[src/rtl/i2f_sched.sv]
// i2f_sched: round-robin scheduler that shares one i2f converter among
// N_REQ requesters. One request is captured at a time, i2f is started with
// a single-cycle pulse, the bfloat16 fields are collected on i2f's done
// pulse, and they are returned with the requester ID on a valid/ready channel.
//
// Ports:
//   clk, rst                    clock, asynchronous active-high reset
//   req_valid_i / req_ready_o   per-requester handshake (ready one-hot, grant cycle only)
//   req_int_i / req_frac_i      packed operands, requester k at [k*W +: W]
//   i2f_valid_o/int_o/frac_o    start pulse and held operands to i2f
//   i2f_valid_i/man_i/exp_i/sgn_i  done pulse and result from i2f
//   rsp_valid_o / rsp_ready_i   response handshake
//   rsp_id_o/man_o/exp_o/sgn_o  response payload
//   rsp_err_o                   watchdog expired (result fields 0)
//
// Optional feature: define I2F_SCHED_TIMEOUT_EN to add a WAIT-state watchdog
// of TIMEOUT_CYC cycles. Without it WAIT waits indefinitely and rsp_err_o is 0.
module i2f_sched #(
    parameter int N_REQ = 4,
    parameter int ID_W  = 2,
    parameter int EXP_W = 8,
    parameter int MAN_W = 7
`ifdef I2F_SCHED_TIMEOUT_EN
    ,
    parameter int TIMEOUT_CYC = 64
`endif
) (
    input  logic                   clk,
    input  logic                   rst,
    input  logic [N_REQ-1:0]       req_valid_i,
    output logic [N_REQ-1:0]       req_ready_o,
    input  logic [N_REQ*EXP_W-1:0] req_int_i,
    input  logic [N_REQ*MAN_W-1:0] req_frac_i,
    output logic                   i2f_valid_o,
    output logic [EXP_W-1:0]       i2f_int_o,
    output logic [MAN_W-1:0]       i2f_frac_o,
    input  logic                   i2f_valid_i,
    input  logic [MAN_W-1:0]       i2f_man_i,
    input  logic [EXP_W-1:0]       i2f_exp_i,
    input  logic                   i2f_sgn_i,
    output logic                   rsp_valid_o,
    input  logic                   rsp_ready_i,
    output logic [ID_W-1:0]        rsp_id_o,
    output logic [MAN_W-1:0]       rsp_man_o,
    output logic [EXP_W-1:0]       rsp_exp_o,
    output logic                   rsp_sgn_o,
    output logic                   rsp_err_o
);

    typedef enum logic [1:0] {IDLE, ISSUE, WAIT, RESP} state_t;

    state_t          state;
    logic [ID_W-1:0] last;
    logic [ID_W-1:0] grant;
    logic [ID_W-1:0] idx;
    logic            found;

`ifdef I2F_SCHED_TIMEOUT_EN
    localparam int CNT_W = $clog2(TIMEOUT_CYC) + 1;
    logic [CNT_W-1:0] wait_cnt;
`endif

    // Round-robin search: first valid requester starting just after 'last'.
    always_comb begin
        grant = '0;
        found = 1'b0;
        idx   = '0;
        for (int i = 1; i <= N_REQ; i++) begin
            idx = ID_W'((int'(last) + i) % N_REQ);
            if (!found && req_valid_i[idx]) begin
                found = 1'b1;
                grant = idx;
            end else begin
                found = found;
            end
        end
    end

    // Accept is combinational so the requester sees it in the grant cycle itself.
    always_comb begin
        req_ready_o = '0;
        if (state == IDLE && found) begin
            req_ready_o[grant] = 1'b1;
        end else begin
            req_ready_o = '0;
        end
    end

`ifndef I2F_SCHED_TIMEOUT_EN
    assign rsp_err_o = 1'b0;
`endif

    // Scheduler FSM with all registered outputs.
    always_ff @(posedge clk or posedge rst) begin
        if (rst) begin
            state       <= IDLE;
            last        <= ID_W'(N_REQ - 1);
            i2f_valid_o <= 1'b0;
            i2f_int_o   <= '0;
            i2f_frac_o  <= '0;
            rsp_valid_o <= 1'b0;
            rsp_id_o    <= '0;
            rsp_man_o   <= '0;
            rsp_exp_o   <= '0;
            rsp_sgn_o   <= 1'b0;
`ifdef I2F_SCHED_TIMEOUT_EN
            rsp_err_o   <= 1'b0;
            wait_cnt    <= '0;
`endif
        end else begin
            case (state)
                IDLE: begin
                    if (found) begin
                        i2f_int_o  <= req_int_i[int'(grant)*EXP_W +: EXP_W];
                        i2f_frac_o <= req_frac_i[int'(grant)*MAN_W +: MAN_W];
                        rsp_id_o   <= grant;
                        last       <= grant;
                        state      <= ISSUE;
                    end else begin
                        state <= IDLE;
                    end
                end
                ISSUE: begin
                    // Start pulse is high during the first WAIT cycle.
                    i2f_valid_o <= 1'b1;
                    state       <= WAIT;
`ifdef I2F_SCHED_TIMEOUT_EN
                    wait_cnt    <= '0;
`endif
                end
                WAIT: begin
                    i2f_valid_o <= 1'b0;
                    if (i2f_valid_i) begin
                        // A done pulse beats a simultaneous watchdog expiry.
                        rsp_man_o   <= i2f_man_i;
                        rsp_exp_o   <= i2f_exp_i;
                        rsp_sgn_o   <= i2f_sgn_i;
                        rsp_valid_o <= 1'b1;
`ifdef I2F_SCHED_TIMEOUT_EN
                        rsp_err_o   <= 1'b0;
`endif
                        state       <= RESP;
`ifdef I2F_SCHED_TIMEOUT_EN
                    end else if (wait_cnt == CNT_W'(TIMEOUT_CYC - 1)) begin
                        rsp_man_o   <= '0;
                        rsp_exp_o   <= '0;
                        rsp_sgn_o   <= 1'b0;
                        rsp_err_o   <= 1'b1;
                        rsp_valid_o <= 1'b1;
                        state       <= RESP;
                    end else begin
                        wait_cnt <= wait_cnt + CNT_W'(1);
                        state    <= WAIT;
                    end
`else
                    end else begin
                        state <= WAIT;
                    end
`endif
                end
                RESP: begin
                    if (rsp_ready_i) begin
                        rsp_valid_o <= 1'b0;
                        state       <= IDLE;
                    end else begin
                        state <= RESP;
                    end
                end
                default: begin
                    state       <= IDLE;
                    i2f_valid_o <= 1'b0;
                    rsp_valid_o <= 1'b0;
                end
            endcase
        end
    end

endmodule

[config.mk]
export PLATFORM = asap7
export DESIGN_NAME = i2f_sched
export DESIGN_NICKNAME = d
export VERILOG_FILES = /design/src/rtl/i2f_sched.sv
export SDC_FILE = /design/constraint.sdc
export NUM_CORES = 1
export LEC_CHECK = 0
export BUFFER_PORTS_ARGS = -buffer_cell BUFx2_ASAP7_75t_R
export CORE_ASPECT_RATIO = 0.9
export CORE_MARGIN = 2
export CORE_UTILIZATION = 49
export CORNER = BC
export CTS_CLUSTER_SIZE = 16
export DETAILED_ROUTE_END_ITERATION = 12
export GPL_ROUTABILITY_DRIVEN = 0
export PLACE_DENSITY = 0.82
export SYNTH_ARGS = -nofsm -noshare
export SYNTH_HDL_FRONTEND = slang
export SYNTH_SLANG_ARGS = --single-unit
[constraint.sdc]
# times in ps, capacitances in fF
create_clock -name clk -period 280 [get_ports clk]
set_input_delay 14 -clock clk [delete_from_list [all_inputs] [get_ports clk]]
set_output_delay 14 -clock clk [all_outputs]
set_load 1 [all_outputs]
==> results of run 1 <==
sequential cells by signal (all words and copies together), names as in the netlist:
name	flops
i2f_int_o	8
rsp_exp_o	8
rsp_id_o	2
state	2
i2f_frac_o	7
i2f_valid_o	1
last	2
rsp_valid_o	1
rsp_man_o	7
rsp_sgn_o	1
Yosys cell counts:
master,count,area share (%)
AND2x2,14,3.4
AND3x1,6,1.4
AO211x2,1,0.64
AO21x1,3,0.72
AO221x1,14,5.6
AO22x1,1,0.36
AO32x1,14,4.5
AOI21x1,5,1.6
AOI221x1,4,2.3
BUFx2,16,3.2
BUFx3,5,1.2
BUFx6f,3,1.2
DFFASRHQNx1,39,41
INVx1,47,5.7
MAJx2,1,0.36
NAND2x1,36,8.7
NAND3x1,1,0.44
NOR2x1,4,0.97
OA211x2,30,9.7
OA21x2,18,5.1
OAI21x1,2,0.64
OR3x1,4,0.97
OR4x1,1,0.28
TIEHIx1,1,0.12
TIELOx1,1,0.12
stage by stage:
step | hold WS, ps | power, uW
finish | 1.90 | 1280
global route | 0.709 | 1330
CTS | 1.59 | 1280
detailed placement | 30.5 | 1140
global placement | 30.5 | 1130
floorplan | 18.9 | 975
power breakdown:
part | switching [uW] | internal, uW
logic | 321 | 373
registers | 92.1 | 370
clock network | 77.1 | 46.0
kinds of logic (layout without fill, tap and decap cells):
| kind of cell | Yosys count | count (layout) |
|---|---|---|
| buf+inv | 71 | 225 |
| other cells | 2 | 40 |
| compound gates | 92 | 92 |
| fa+ha+maj | 1 | 1 |
| simple gates | 66 | 66 |
| flops | 39 | 39 |
worst min-delay path, delay by kind of cell:
family                 cells  cell delay [ps]
buffers and inverters      2               24
AOI/OAI and AO/OA          1               11
and+or+nand+nor            1                8
layer usage:
layer	GRT usage, %	vias to the layer above	part of all wire, %
M2	15.8	1760	31
M3	15.2	305	45
M7	0	-	0
M4	2.69	87	12
M5	5.62	0	11
M1	-	1283	-
M6	0	0	0
cell type report:
| cell class | count | area [um^2] |
|---|---|---|
| timing repair buffer | 170 | 12.6 |
| fill | 405 | 19.3 |
| multi-input combinational | 159 | 17.3 |
| clock buffer | 6 | 0.539 |
| sequential | 39 | 14.8 |
| inverter | 47 | 2.06 |
| clock inverter | 2 | 0.190 |
| tie | 40 | 1.75 |
| tap | 58 | 1.69 |
how the worst min path moves through the flow:
stage                   startpoint             to  cells after the start
floorplan             i2f_exp_i[0]   rsp_exp_o[0]                      1
global placement      i2f_exp_i[0]   rsp_exp_o[0]                      2
detailed placement    i2f_man_i[2]   rsp_man_o[2]                      2
CTS                  req_int_i[12]   i2f_int_o[4]                      3
global route        req_frac_i[12]  i2f_frac_o[5]                      3
finish              req_frac_i[13]  i2f_frac_o[6]                      4
==> impl_metrics.env, run 1 <==
export IMPL_clk_pin_slew_ps=29
export IMPL_reg2reg_to="i2f_int_o[3]"
export IMPL_synth_xor_area_share_pct=0
export IMPL_postCtsSetupBuffers=0
export IMPL_r2r_slack_ps=36
export IMPL_crit_path_start="last[1]"
export IMPL_cts_root_buffer="BUFx2"
export IMPL_drc=0
export IMPL_grt_overflow_total=0
export IMPL_cp_top_family="simple AND/OR/NAND/NOR gates"
export IMPL_skew_ps=3.94
export IMPL_synth_adder_area_share_pct=0.362
export IMPL_dieArea_um2=159
export IMPL_seq_area_frac_synth_pct=40.8
export IMPL_fin_util_pct=72.4
export IMPL_grt_max_degree=34
export IMPL_grt_pass1_wl_um=1630
export IMPL_drv_cap=0
export IMPL_wl_m4_um=126
export IMPL_start_kind="flop"
export IMPL_dpl_hpwl_um=825
export IMPL_slew_headroom_pct=66.8
export IMPL_p_leak_uw=0.0250
export IMPL_core_area_um2=70.2
export IMPL_fin_cells=521
export IMPL_worst_slack_ps=8.04
export IMPL_cp_depth=6
export IMPL_max_freq_mhz=3680
export IMPL_finalMaxSlewViolations=0
export IMPL_synth_cells=271
export IMPL_worst_pin_slew_ps=106
export IMPL_rr_startpoint="last[1]"
export IMPL_grt_pass1_vias=3167
export IMPL_fin_crit_ps=272
export IMPL_clock_sinks=39
export IMPL_ys_ff_latch=39
export IMPL_postPlaceCellArea_um2=47.2
export IMPL_cp_arrival_ps=258
export IMPL_layout_nets=546
export IMPL_clkLatencyLatePin_ps=40
export IMPL_reg2reg_depth=5
export IMPL_ys_warnings_count=1
export IMPL_finalHoldViolCount=0
export IMPL_syn2layout_area_growth_pct=40.3
export IMPL_synth_compound_area_share_pct=31.1
export IMPL_die_height_um=12.2
export IMPL_syn_area_um2=36.2
export IMPL_hold_path_class="in2reg"
export IMPL_outcome="finished, final reports clean"
export IMPL_port_buffer_count=122
export IMPL_ios=124
export IMPL_grtUsageTotal_pct=8.00
export IMPL_insertedDiodeCount=0
export IMPL_die_x_um=13.1
export IMPL_synthSimpleGateAreaFrac_pct=16.2
export IMPL_first_pass_iters=4
export IMPL_crit_path_top_delay_cell="DFFASRHQNx1"
export IMPL_drtAntennaViolNets=0
export IMPL_design_area_um2=50.8
export IMPL_tns_ps=0
export IMPL_worstPathCellList="INVx1 -> OR3x1 -> BUFx3 -> AND3x1 -> NOR2x1 -> BUFx2"
export IMPL_path_buf_inv=3
export IMPL_final_cell_mix="BUFx2, INVx1, DFFASRHQNx1, TIEHIx1, NAND2x1"
export IMPL_cts_buffer_depth=2
export IMPL_syn_avg_cell_area_um2=0.134
export IMPL_tritoncts="built"
export IMPL_final_common_cell="BUFx2"
export IMPL_ctsHoldBuffers=40
export IMPL_rsz0062_at_grt="false"
export IMPL_setup_viol=0
export IMPL_vias_per_cell=6.59
export IMPL_synth_comb_area_leader="compound AO/OA/AOI/OAI gates"
export IMPL_dp_cells=473
export IMPL_h_tree_depth=2
export IMPL_vias=3435
export IMPL_drive_gt1_share_pct=52.3
export IMPL_required_ps=266
export IMPL_cts_inserted_buffers=5
export IMPL_rows=29
export IMPL_wl_um=1070
export IMPL_dr_first_iter_drc_count=78
export IMPL_power_density_mw_per_mm2=25200
export IMPL_cp_end_kind="output port"
export IMPL_critPathKind="reg2out"
export IMPL_critical_path_max_fanout=23
export IMPL_cpPeakStageDelay_ps=60
export IMPL_synth_cell_types=25
export IMPL_cp_endpoint="req_ready_o[3]"
export IMPL_ir_drop_v=0.00668
export IMPL_initial_core_util_pct=51.6
export IMPL_wl_m2_um=337
export IMPL_routedWlPerCell_um=2.05
export IMPL_dp_slack_ps=45.2
export IMPL_cts_resized=0
export IMPL_wl_m3_um=485
export IMPL_post_route_period_util_pct=97.1
No activity file was read; power rests on OpenSTA's default activity.
==> run 2: changes to the inputs <==
--- a/config.mk
+++ b/config.mk
@@ -5,15 +5,18 @@
 export SDC_FILE = /design/constraint.sdc
 export NUM_CORES = 1
 export LEC_CHECK = 0
+export ABC_AREA = 1
 export BUFFER_PORTS_ARGS = -buffer_cell BUFx2_ASAP7_75t_R
 export CORE_ASPECT_RATIO = 0.9
 export CORE_MARGIN = 2
-export CORE_UTILIZATION = 49
+export CORE_UTILIZATION = 53
 export CORNER = BC
+export CTS_BUF_LIST = BUFx8_ASAP7_75t_R
 export CTS_CLUSTER_SIZE = 16
 export DETAILED_ROUTE_END_ITERATION = 12
 export GPL_ROUTABILITY_DRIVEN = 0
-export PLACE_DENSITY = 0.82
+export PLACE_DENSITY = 0.84
+export RECOVER_POWER = 25
 export SYNTH_ARGS = -nofsm -noshare
 export SYNTH_HDL_FRONTEND = slang
 export SYNTH_SLANG_ARGS = --single-unit
==> run 2 against run 1 <==
Net effect:
- die area increased by 9.2%
- wire length increased by 14%
- clock skew decreased by 2.2 ps
- via count grew 13%
- worst hold slack better by 0.14 ps
- register-to-register slack got worse by 24 ps
- first-iteration DRC count is 22% lower
- largest cell class unchanged
- final cell count grew 23%
- critical path depth is 5 higher
- critical path type unchanged
- sequential share of layout area decreased by 5.4 points
- worst setup slack worse by 4.0 ps
- sequential cell count unchanged
==> impl_metrics.env, run 2 <==
export IMPL_outcome="finished, final reports clean"
export IMPL_wl_m2_um=399
export IMPL_worstPathCellList="BUFx2 -> BUFx3 -> NAND2x2 -> NAND2x2 -> NOR2x2 -> NAND2x1 -> AND3x2 -> INVx3 -> NOR2x2 -> AND2x2 -> BUFx2"
export IMPL_drtAntennaViolNets=0
export IMPL_synth_cell_types=27
export IMPL_ios=124
export IMPL_finalMaxSlewViolations=0
export IMPL_rr_startpoint="last[0]"
export IMPL_syn_area_um2=44.5
export IMPL_skew_ps=1.71
export IMPL_grt_max_degree=35
export IMPL_reg2reg_to="i2f_frac_o[5]"
export IMPL_finalHoldViolCount=0
export IMPL_path_buf_inv=4
export IMPL_setup_viol=0
export IMPL_crit_path_top_delay_cell="DFFASRHQNx1"
export IMPL_worst_slack_ps=4.04
export IMPL_vias_per_cell=6.07
export IMPL_initial_core_util_pct=55.6
export IMPL_required_ps=266
export IMPL_synth_comb_area_leader="simple AND/OR/NAND/NOR gates"
export IMPL_tritoncts="built"
export IMPL_clk_pin_slew_ps=12
export IMPL_rows=31
export IMPL_h_tree_depth=2
export IMPL_dp_slack_ps=11.5
export IMPL_core_area_um2=80.0
export IMPL_synthSimpleGateAreaFrac_pct=32.7
export IMPL_rsz0062_at_grt="true"
export IMPL_hold_path_class="in2reg"
export IMPL_ys_ff_latch=39
export IMPL_seq_area_frac_synth_pct=33.2
export IMPL_reg_top3="i2f_int_o (8), rsp_exp_o (8)"
export IMPL_drive_gt1_share_pct=39.6
export IMPL_synthTopCellsByCount="NAND2x1, INVx1, NOR2x1"
export IMPL_reg2reg_depth=12
export IMPL_cp_depth=11
export IMPL_die_height_um=12.7
export IMPL_final_common_cell="BUFx2"
export IMPL_cts_inserted_buffers=5
export IMPL_syn_avg_cell_area_um2=0.122
export IMPL_yosysMostFrequentCell="NAND2x1"
export IMPL_cp_endpoint="req_ready_o[3]"
export IMPL_dpl_hpwl_um=937
export IMPL_wl_um=1220
export IMPL_slew_headroom_pct=59.4
export IMPL_layout_nets=662
export IMPL_first_pass_iters=2
export IMPL_insertedDiodeCount=0
export IMPL_vias=3888
export IMPL_post_route_period_util_pct=98.6
export IMPL_synth_area_top_cells="DFFASRHQNx1, NAND2x1, AOI21x1"
export IMPL_synth_cells=364
export IMPL_r2r_slack_ps=12
export IMPL_synth_compound_area_share_pct=22.9
export IMPL_cp_end_kind="output port"
export IMPL_synth_adder_area_share_pct=0.295
export IMPL_cp_arrival_ps=262
export IMPL_syn2layout_area_growth_pct=40.4
export IMPL_grt_pass1_vias=3616
export IMPL_worst_pin_slew_ps=130
export IMPL_yosys_area_top_type_share_pct=33.2
export IMPL_fill_cells=416
export IMPL_synth_largest_area_cell="DFFASRHQNx1"
export IMPL_cts_root_buffer="BUFx8"
export IMPL_async_flop_share_pct=100
export IMPL_fin_util_pct=78.1
export IMPL_fin_crit_ps=276
export IMPL_final_cell_mix="BUFx2, NAND2x1, INVx1"
export IMPL_ys_flop_type="DFFASRHQNx1"
export IMPL_cpPeakStageDelay_ps=46
export IMPL_drv_cap=0
export IMPL_port_buffer_count=122
export IMPL_grtUsageTotal_pct=7.94
export IMPL_clkLatencyLatePin_ps=36
export IMPL_max_freq_mhz=3620
export IMPL_cp_top_family="simple AND/OR/NAND/NOR gates"
export IMPL_grt_pass1_wl_um=1790
export IMPL_critical_path_max_fanout=6
export IMPL_cts_buffer_depth=2
export IMPL_critPathKind="reg2out"
export IMPL_dieArea_um2=173
export IMPL_ys_warnings_count=1
export IMPL_synth_xor_area_share_pct=0.753
export IMPL_wl_m4_um=204
export IMPL_tns_ps=0
export IMPL_dr_first_iter_drc_count=61
export IMPL_grt_overflow_total=0
export IMPL_clock_sinks=39
export IMPL_wl_m3_um=541
export IMPL_crit_path_start="last[0]"
export IMPL_drc=0
export IMPL_die_x_um=13.7
export IMPL_routedWlPerCell_um=1.91
export IMPL_start_kind="flop"
run 2: changes by cell type after synthesis, sizes merged, moves of 9 or more:
| cell | before | now |
|---|---|---|
| AO32 | 14 | 0 |
| NOR2 | 4 | 45 |
| OA211 | 30 | 0 |
| OAI21 | 2 | 32 |
| AO221 | 14 | 0 |
| AOI21 | 5 | 38 |
| OA21 | 18 | 1 |
| NAND2 | 36 | 95 |
| AO21 | 3 | 22 |
| AND2 | 14 | 5 |
run 2: how the worst min path moves through the flow:
stage / startpoint / end / slack [ps] / depth (start not counted)
after floorplan: i2f_exp_i[7] / rsp_exp_o[7] / 17 / 1
after global placement: i2f_exp_i[5] / rsp_exp_o[5] / 29 / 2
after detailed placement: i2f_man_i[0] / rsp_man_o[0] / 29 / 2
after CTS: i2f_man_i[0] / rsp_man_o[0] / 2 / 3
after global routing: i2f_sgn_i / rsp_sgn_o / 2 / 3
final: i2f_man_i[0] / rsp_man_o[0] / 2 / 3
run 2: layout make-up:
class                   count  area, um^2  area share, %
multi-input cells         250        25.5           40.9
repair buffers            190        15.2           24.3
flip-flops and latches     39        14.8           23.7
inverters                  52        2.38           3.80
well taps                  62        1.81           2.89
tie cells                  40        1.75           2.80
clock buffers               5       0.875           1.40
clock inverters             3       0.190          0.303
run 2: cells by family (layout without fill, tap and decap cells):
kind of cell | after synthesis | after routing
buffers and inverters | 73 | 250
adders and majority gates | 1 | 1
other | 2 | 40
DFF | 39 | 39
AOI/OAI and AO/OA | 93 | 93
xor gates and xnor gates | 2 | 2
and+or+nand+nor | 154 | 154
run 2: stage by stage:
stage,std cells,cell area [um^2],hold slack [ps]
3_5_place_dp,580,56.2,29.3
3_3_place_gp,580,56.2,29.1
5_1_grt,641,62.5,1.82
2_1_floorplan,402,46.2,16.9
4_1_cts,616,59.8,2.00
6_report,641,62.5,2.04
run 2: layer usage:
| layer | track usage (%) | share of wire [%] |
|---|---|---|
| M7 | 0 | 0 |
| M6 | 0 | 0 |
| M5 | 3.37 | 6.2 |
| M4 | 4.26 | 17 |
| M3 | 14.6 | 44 |
| M2 | 16.9 | 33 |
run 2: tightest hold or removal path, stage by stage:
cell    delay (ps)
BUFx2           10
BUFx2           12
AO21x1          14
run 2: repair_timing:
item,CTS,global route
pin swaps,0,11
setup buffers,9,22
resized for setup,4,14
hold buffers,19,0
setup endpoints to repair,4,17
endpoints found under the hold margin,19,0
cloned,0,3
Power of run 2 is left out: the tool's default activity adds up to more than one toggle a clock period on the data nets, which glitch-free logic cannot reach.
==> run 3: changes to the inputs <==
--- a/config.mk
+++ b/config.mk
@@ -6,7 +6,7 @@
 export NUM_CORES = 1
 export LEC_CHECK = 0
 export ABC_AREA = 1
-export BUFFER_PORTS_ARGS = -buffer_cell BUFx2_ASAP7_75t_R
+export BUFFER_PORTS_ARGS = -buffer_cell BUFx4_ASAP7_75t_R
 export CORE_ASPECT_RATIO = 0.9
 export CORE_MARGIN = 2
 export CORE_UTILIZATION = 53
@@ -17,6 +17,7 @@
 export GPL_ROUTABILITY_DRIVEN = 0
 export PLACE_DENSITY = 0.84
 export RECOVER_POWER = 25
+export SLEW_MARGIN = 0
 export SYNTH_ARGS = -nofsm -noshare
 export SYNTH_HDL_FRONTEND = slang
 export SYNTH_SLANG_ARGS = --single-unit
==> run 3 against run 2 <==
Net effect:
- die area is the same
- fmax rose by 0.64%
- worst setup slack improved by 1.7 ps
- wire length shrank 2.1%
- non-clock buffer count down 3
- via count down 2.5%
==> impl_metrics.env, run 3 (same netlist as run 2, synthesis figures left out) <==
export IMPL_outcome="finished, final reports clean"
export IMPL_dpl_hpwl_um=970
export IMPL_routedWlPerCell_um=1.87
export IMPL_vias=3791
export IMPL_crit_top_cell="BUFx6f"
export IMPL_drive_gt1_share_pct=39.4
export IMPL_design_area_um2=66.1
export IMPL_fin_crit_ps=274
export IMPL_start_kind="flop"
export IMPL_core_area_um2=80.0
export IMPL_required_ps=266
export IMPL_worst_pin_slew_ps=129
export IMPL_cp_end_kind="output port"
export IMPL_drc=0
export IMPL_ios=124
export IMPL_reg_top3="i2f_int_o (8), rsp_exp_o (8)"
export IMPL_vias_per_cell=5.94
export IMPL_h_tree_depth=2
export IMPL_rows=31
export IMPL_cp_arrival_ps=260
export IMPL_hold_path_class="in2reg"
export IMPL_dieArea_um2=173
export IMPL_drtAntennaViolNets=0
export IMPL_grt_pass1_wl_um=1820
export IMPL_tns_ps=0
export IMPL_insertedDiodeCount=0
export IMPL_setup_viol=0
export IMPL_grt_max_degree=23
export IMPL_path_buf_inv=4
export IMPL_finalMaxSlewViolations=0
export IMPL_cts_buffer_depth=2
export IMPL_post_route_period_util_pct=97.9
export IMPL_postPlaceCellArea_um2=60.1
export IMPL_final_common_cell="BUFx4"
export IMPL_tritoncts="built"
export IMPL_grtUsageTotal_pct=8.12
export IMPL_grt_pass1_vias=3630
export IMPL_drv_cap=0
export IMPL_clkLatencyLatePin_ps=37
export IMPL_first_pass_iters=2
export IMPL_final_cell_mix="BUFx4, NAND2x1, INVx1, NOR2x1"
export IMPL_crit_path_top_delay_cell="DFFASRHQNx1"
export IMPL_grt_overflow_total=0
export IMPL_cp_top_family="simple AND/OR/NAND/NOR gates"
export IMPL_finalHoldViolCount=0
export IMPL_rsz0062_at_grt="true"
export IMPL_cts_root_buffer="BUFx8"
export IMPL_slew_headroom_pct=59.8
export IMPL_port_buffer_count=122
export IMPL_cts_inserted_buffers=5
export IMPL_cpPeakStageDelay_ps=42
export IMPL_layout_nets=659
export IMPL_syn2layout_area_growth_pct=48.6
export IMPL_wl_um=1200
export IMPL_clock_sinks=39
export IMPL_initial_core_util_pct=55.6
export IMPL_max_freq_mhz=3650
export IMPL_dr_first_iter_drc_count=28
export IMPL_worstPathCellList="BUFx6f -> BUFx6f -> NAND2x2 -> OAI21x1 -> NOR2x2 -> NOR2x1 -> NAND2x1 -> NAND2x1 -> NOR2x2 -> BUFx6f -> AND3x1 -> BUFx4"
export IMPL_critPathKind="reg2out"
export IMPL_die_x_um=13.7
export IMPL_die_height_um=12.7
export IMPL_skew_ps=2.39
export IMPL_clk_pin_slew_ps=13
export IMPL_critical_path_max_fanout=8
-- run 3: worst register-to-register path: cells and delay by family (launching register included) --
family | cells | stage delay (ps)
flops | 1 | 42
buf+inv | 5 | 83
compound gates | 4 | 52
simple gates | 6 | 76
-- run 3: cell type report --
type	count	area, um^2
tap	62	1.81
tie	40	1.75
clock buffer	6	1.05
multi-input combinational	250	25.6
fill	385	13.9
inverter	52	2.38
clock inverter	2	0.131
timing repair buffer	187	18.6
sequential	39	14.8
-- run 3: path summary, 6_finish.rpt --
path | start | end | slack [ps] | depth (start not counted)
hold / removal | req_frac_i[7] | i2f_frac_o[0] | 6 | 5
hold reg to reg | i2f_int_o[3] | i2f_int_o[3] | 48 | 3
setup reg to reg | last[0] | i2f_frac_o[2] | 14 | 15
min in group asynchronous | rst | rsp_exp_o[3] | 12 | 2
max in group asynchronous | rst | i2f_frac_o[5] | 200 | 3
setup / recovery | last[0] | req_ready_o[0] | 6 | 12
-- run 3: through the flow --
stage / setup WS [ps] / cells / hold slack, ps / util [%]
2_1_floorplan: 30.5 / 402 / 16.9 / -
3_3_place_gp: 13.3 / 582 / 34.5 / 75.2
3_5_place_dp: 9.35 / 582 / 34.6 / 75.2
4_1_cts: 0.784 / 617 / 6.98 / 79.6
5_1_grt: -3.46 / 638 / 7.10 / 82.7
6_report: 5.78 / 638 / 6.47 / 82.7
-- run 3: routing by layer --
metal  up-vias  wire (um)  track usage [%]
M2        1961        388             16.6
M1        1499          -                -
M6           0          0                0
M3         268        525             14.7
M5           0         80             3.55
M4          63        202             5.33
M7           -          0                0
-- run 3: timing repair --
action	4_1_cts	5_1_grt
hold buffers	19	0
hold endpoints to repair	19	0
setup buffers	8	21
pin swaps	0	10
endpoints found under the setup margin	4	4
gates resized for setup	7	14
Power of run 3 is left out for the same reason.
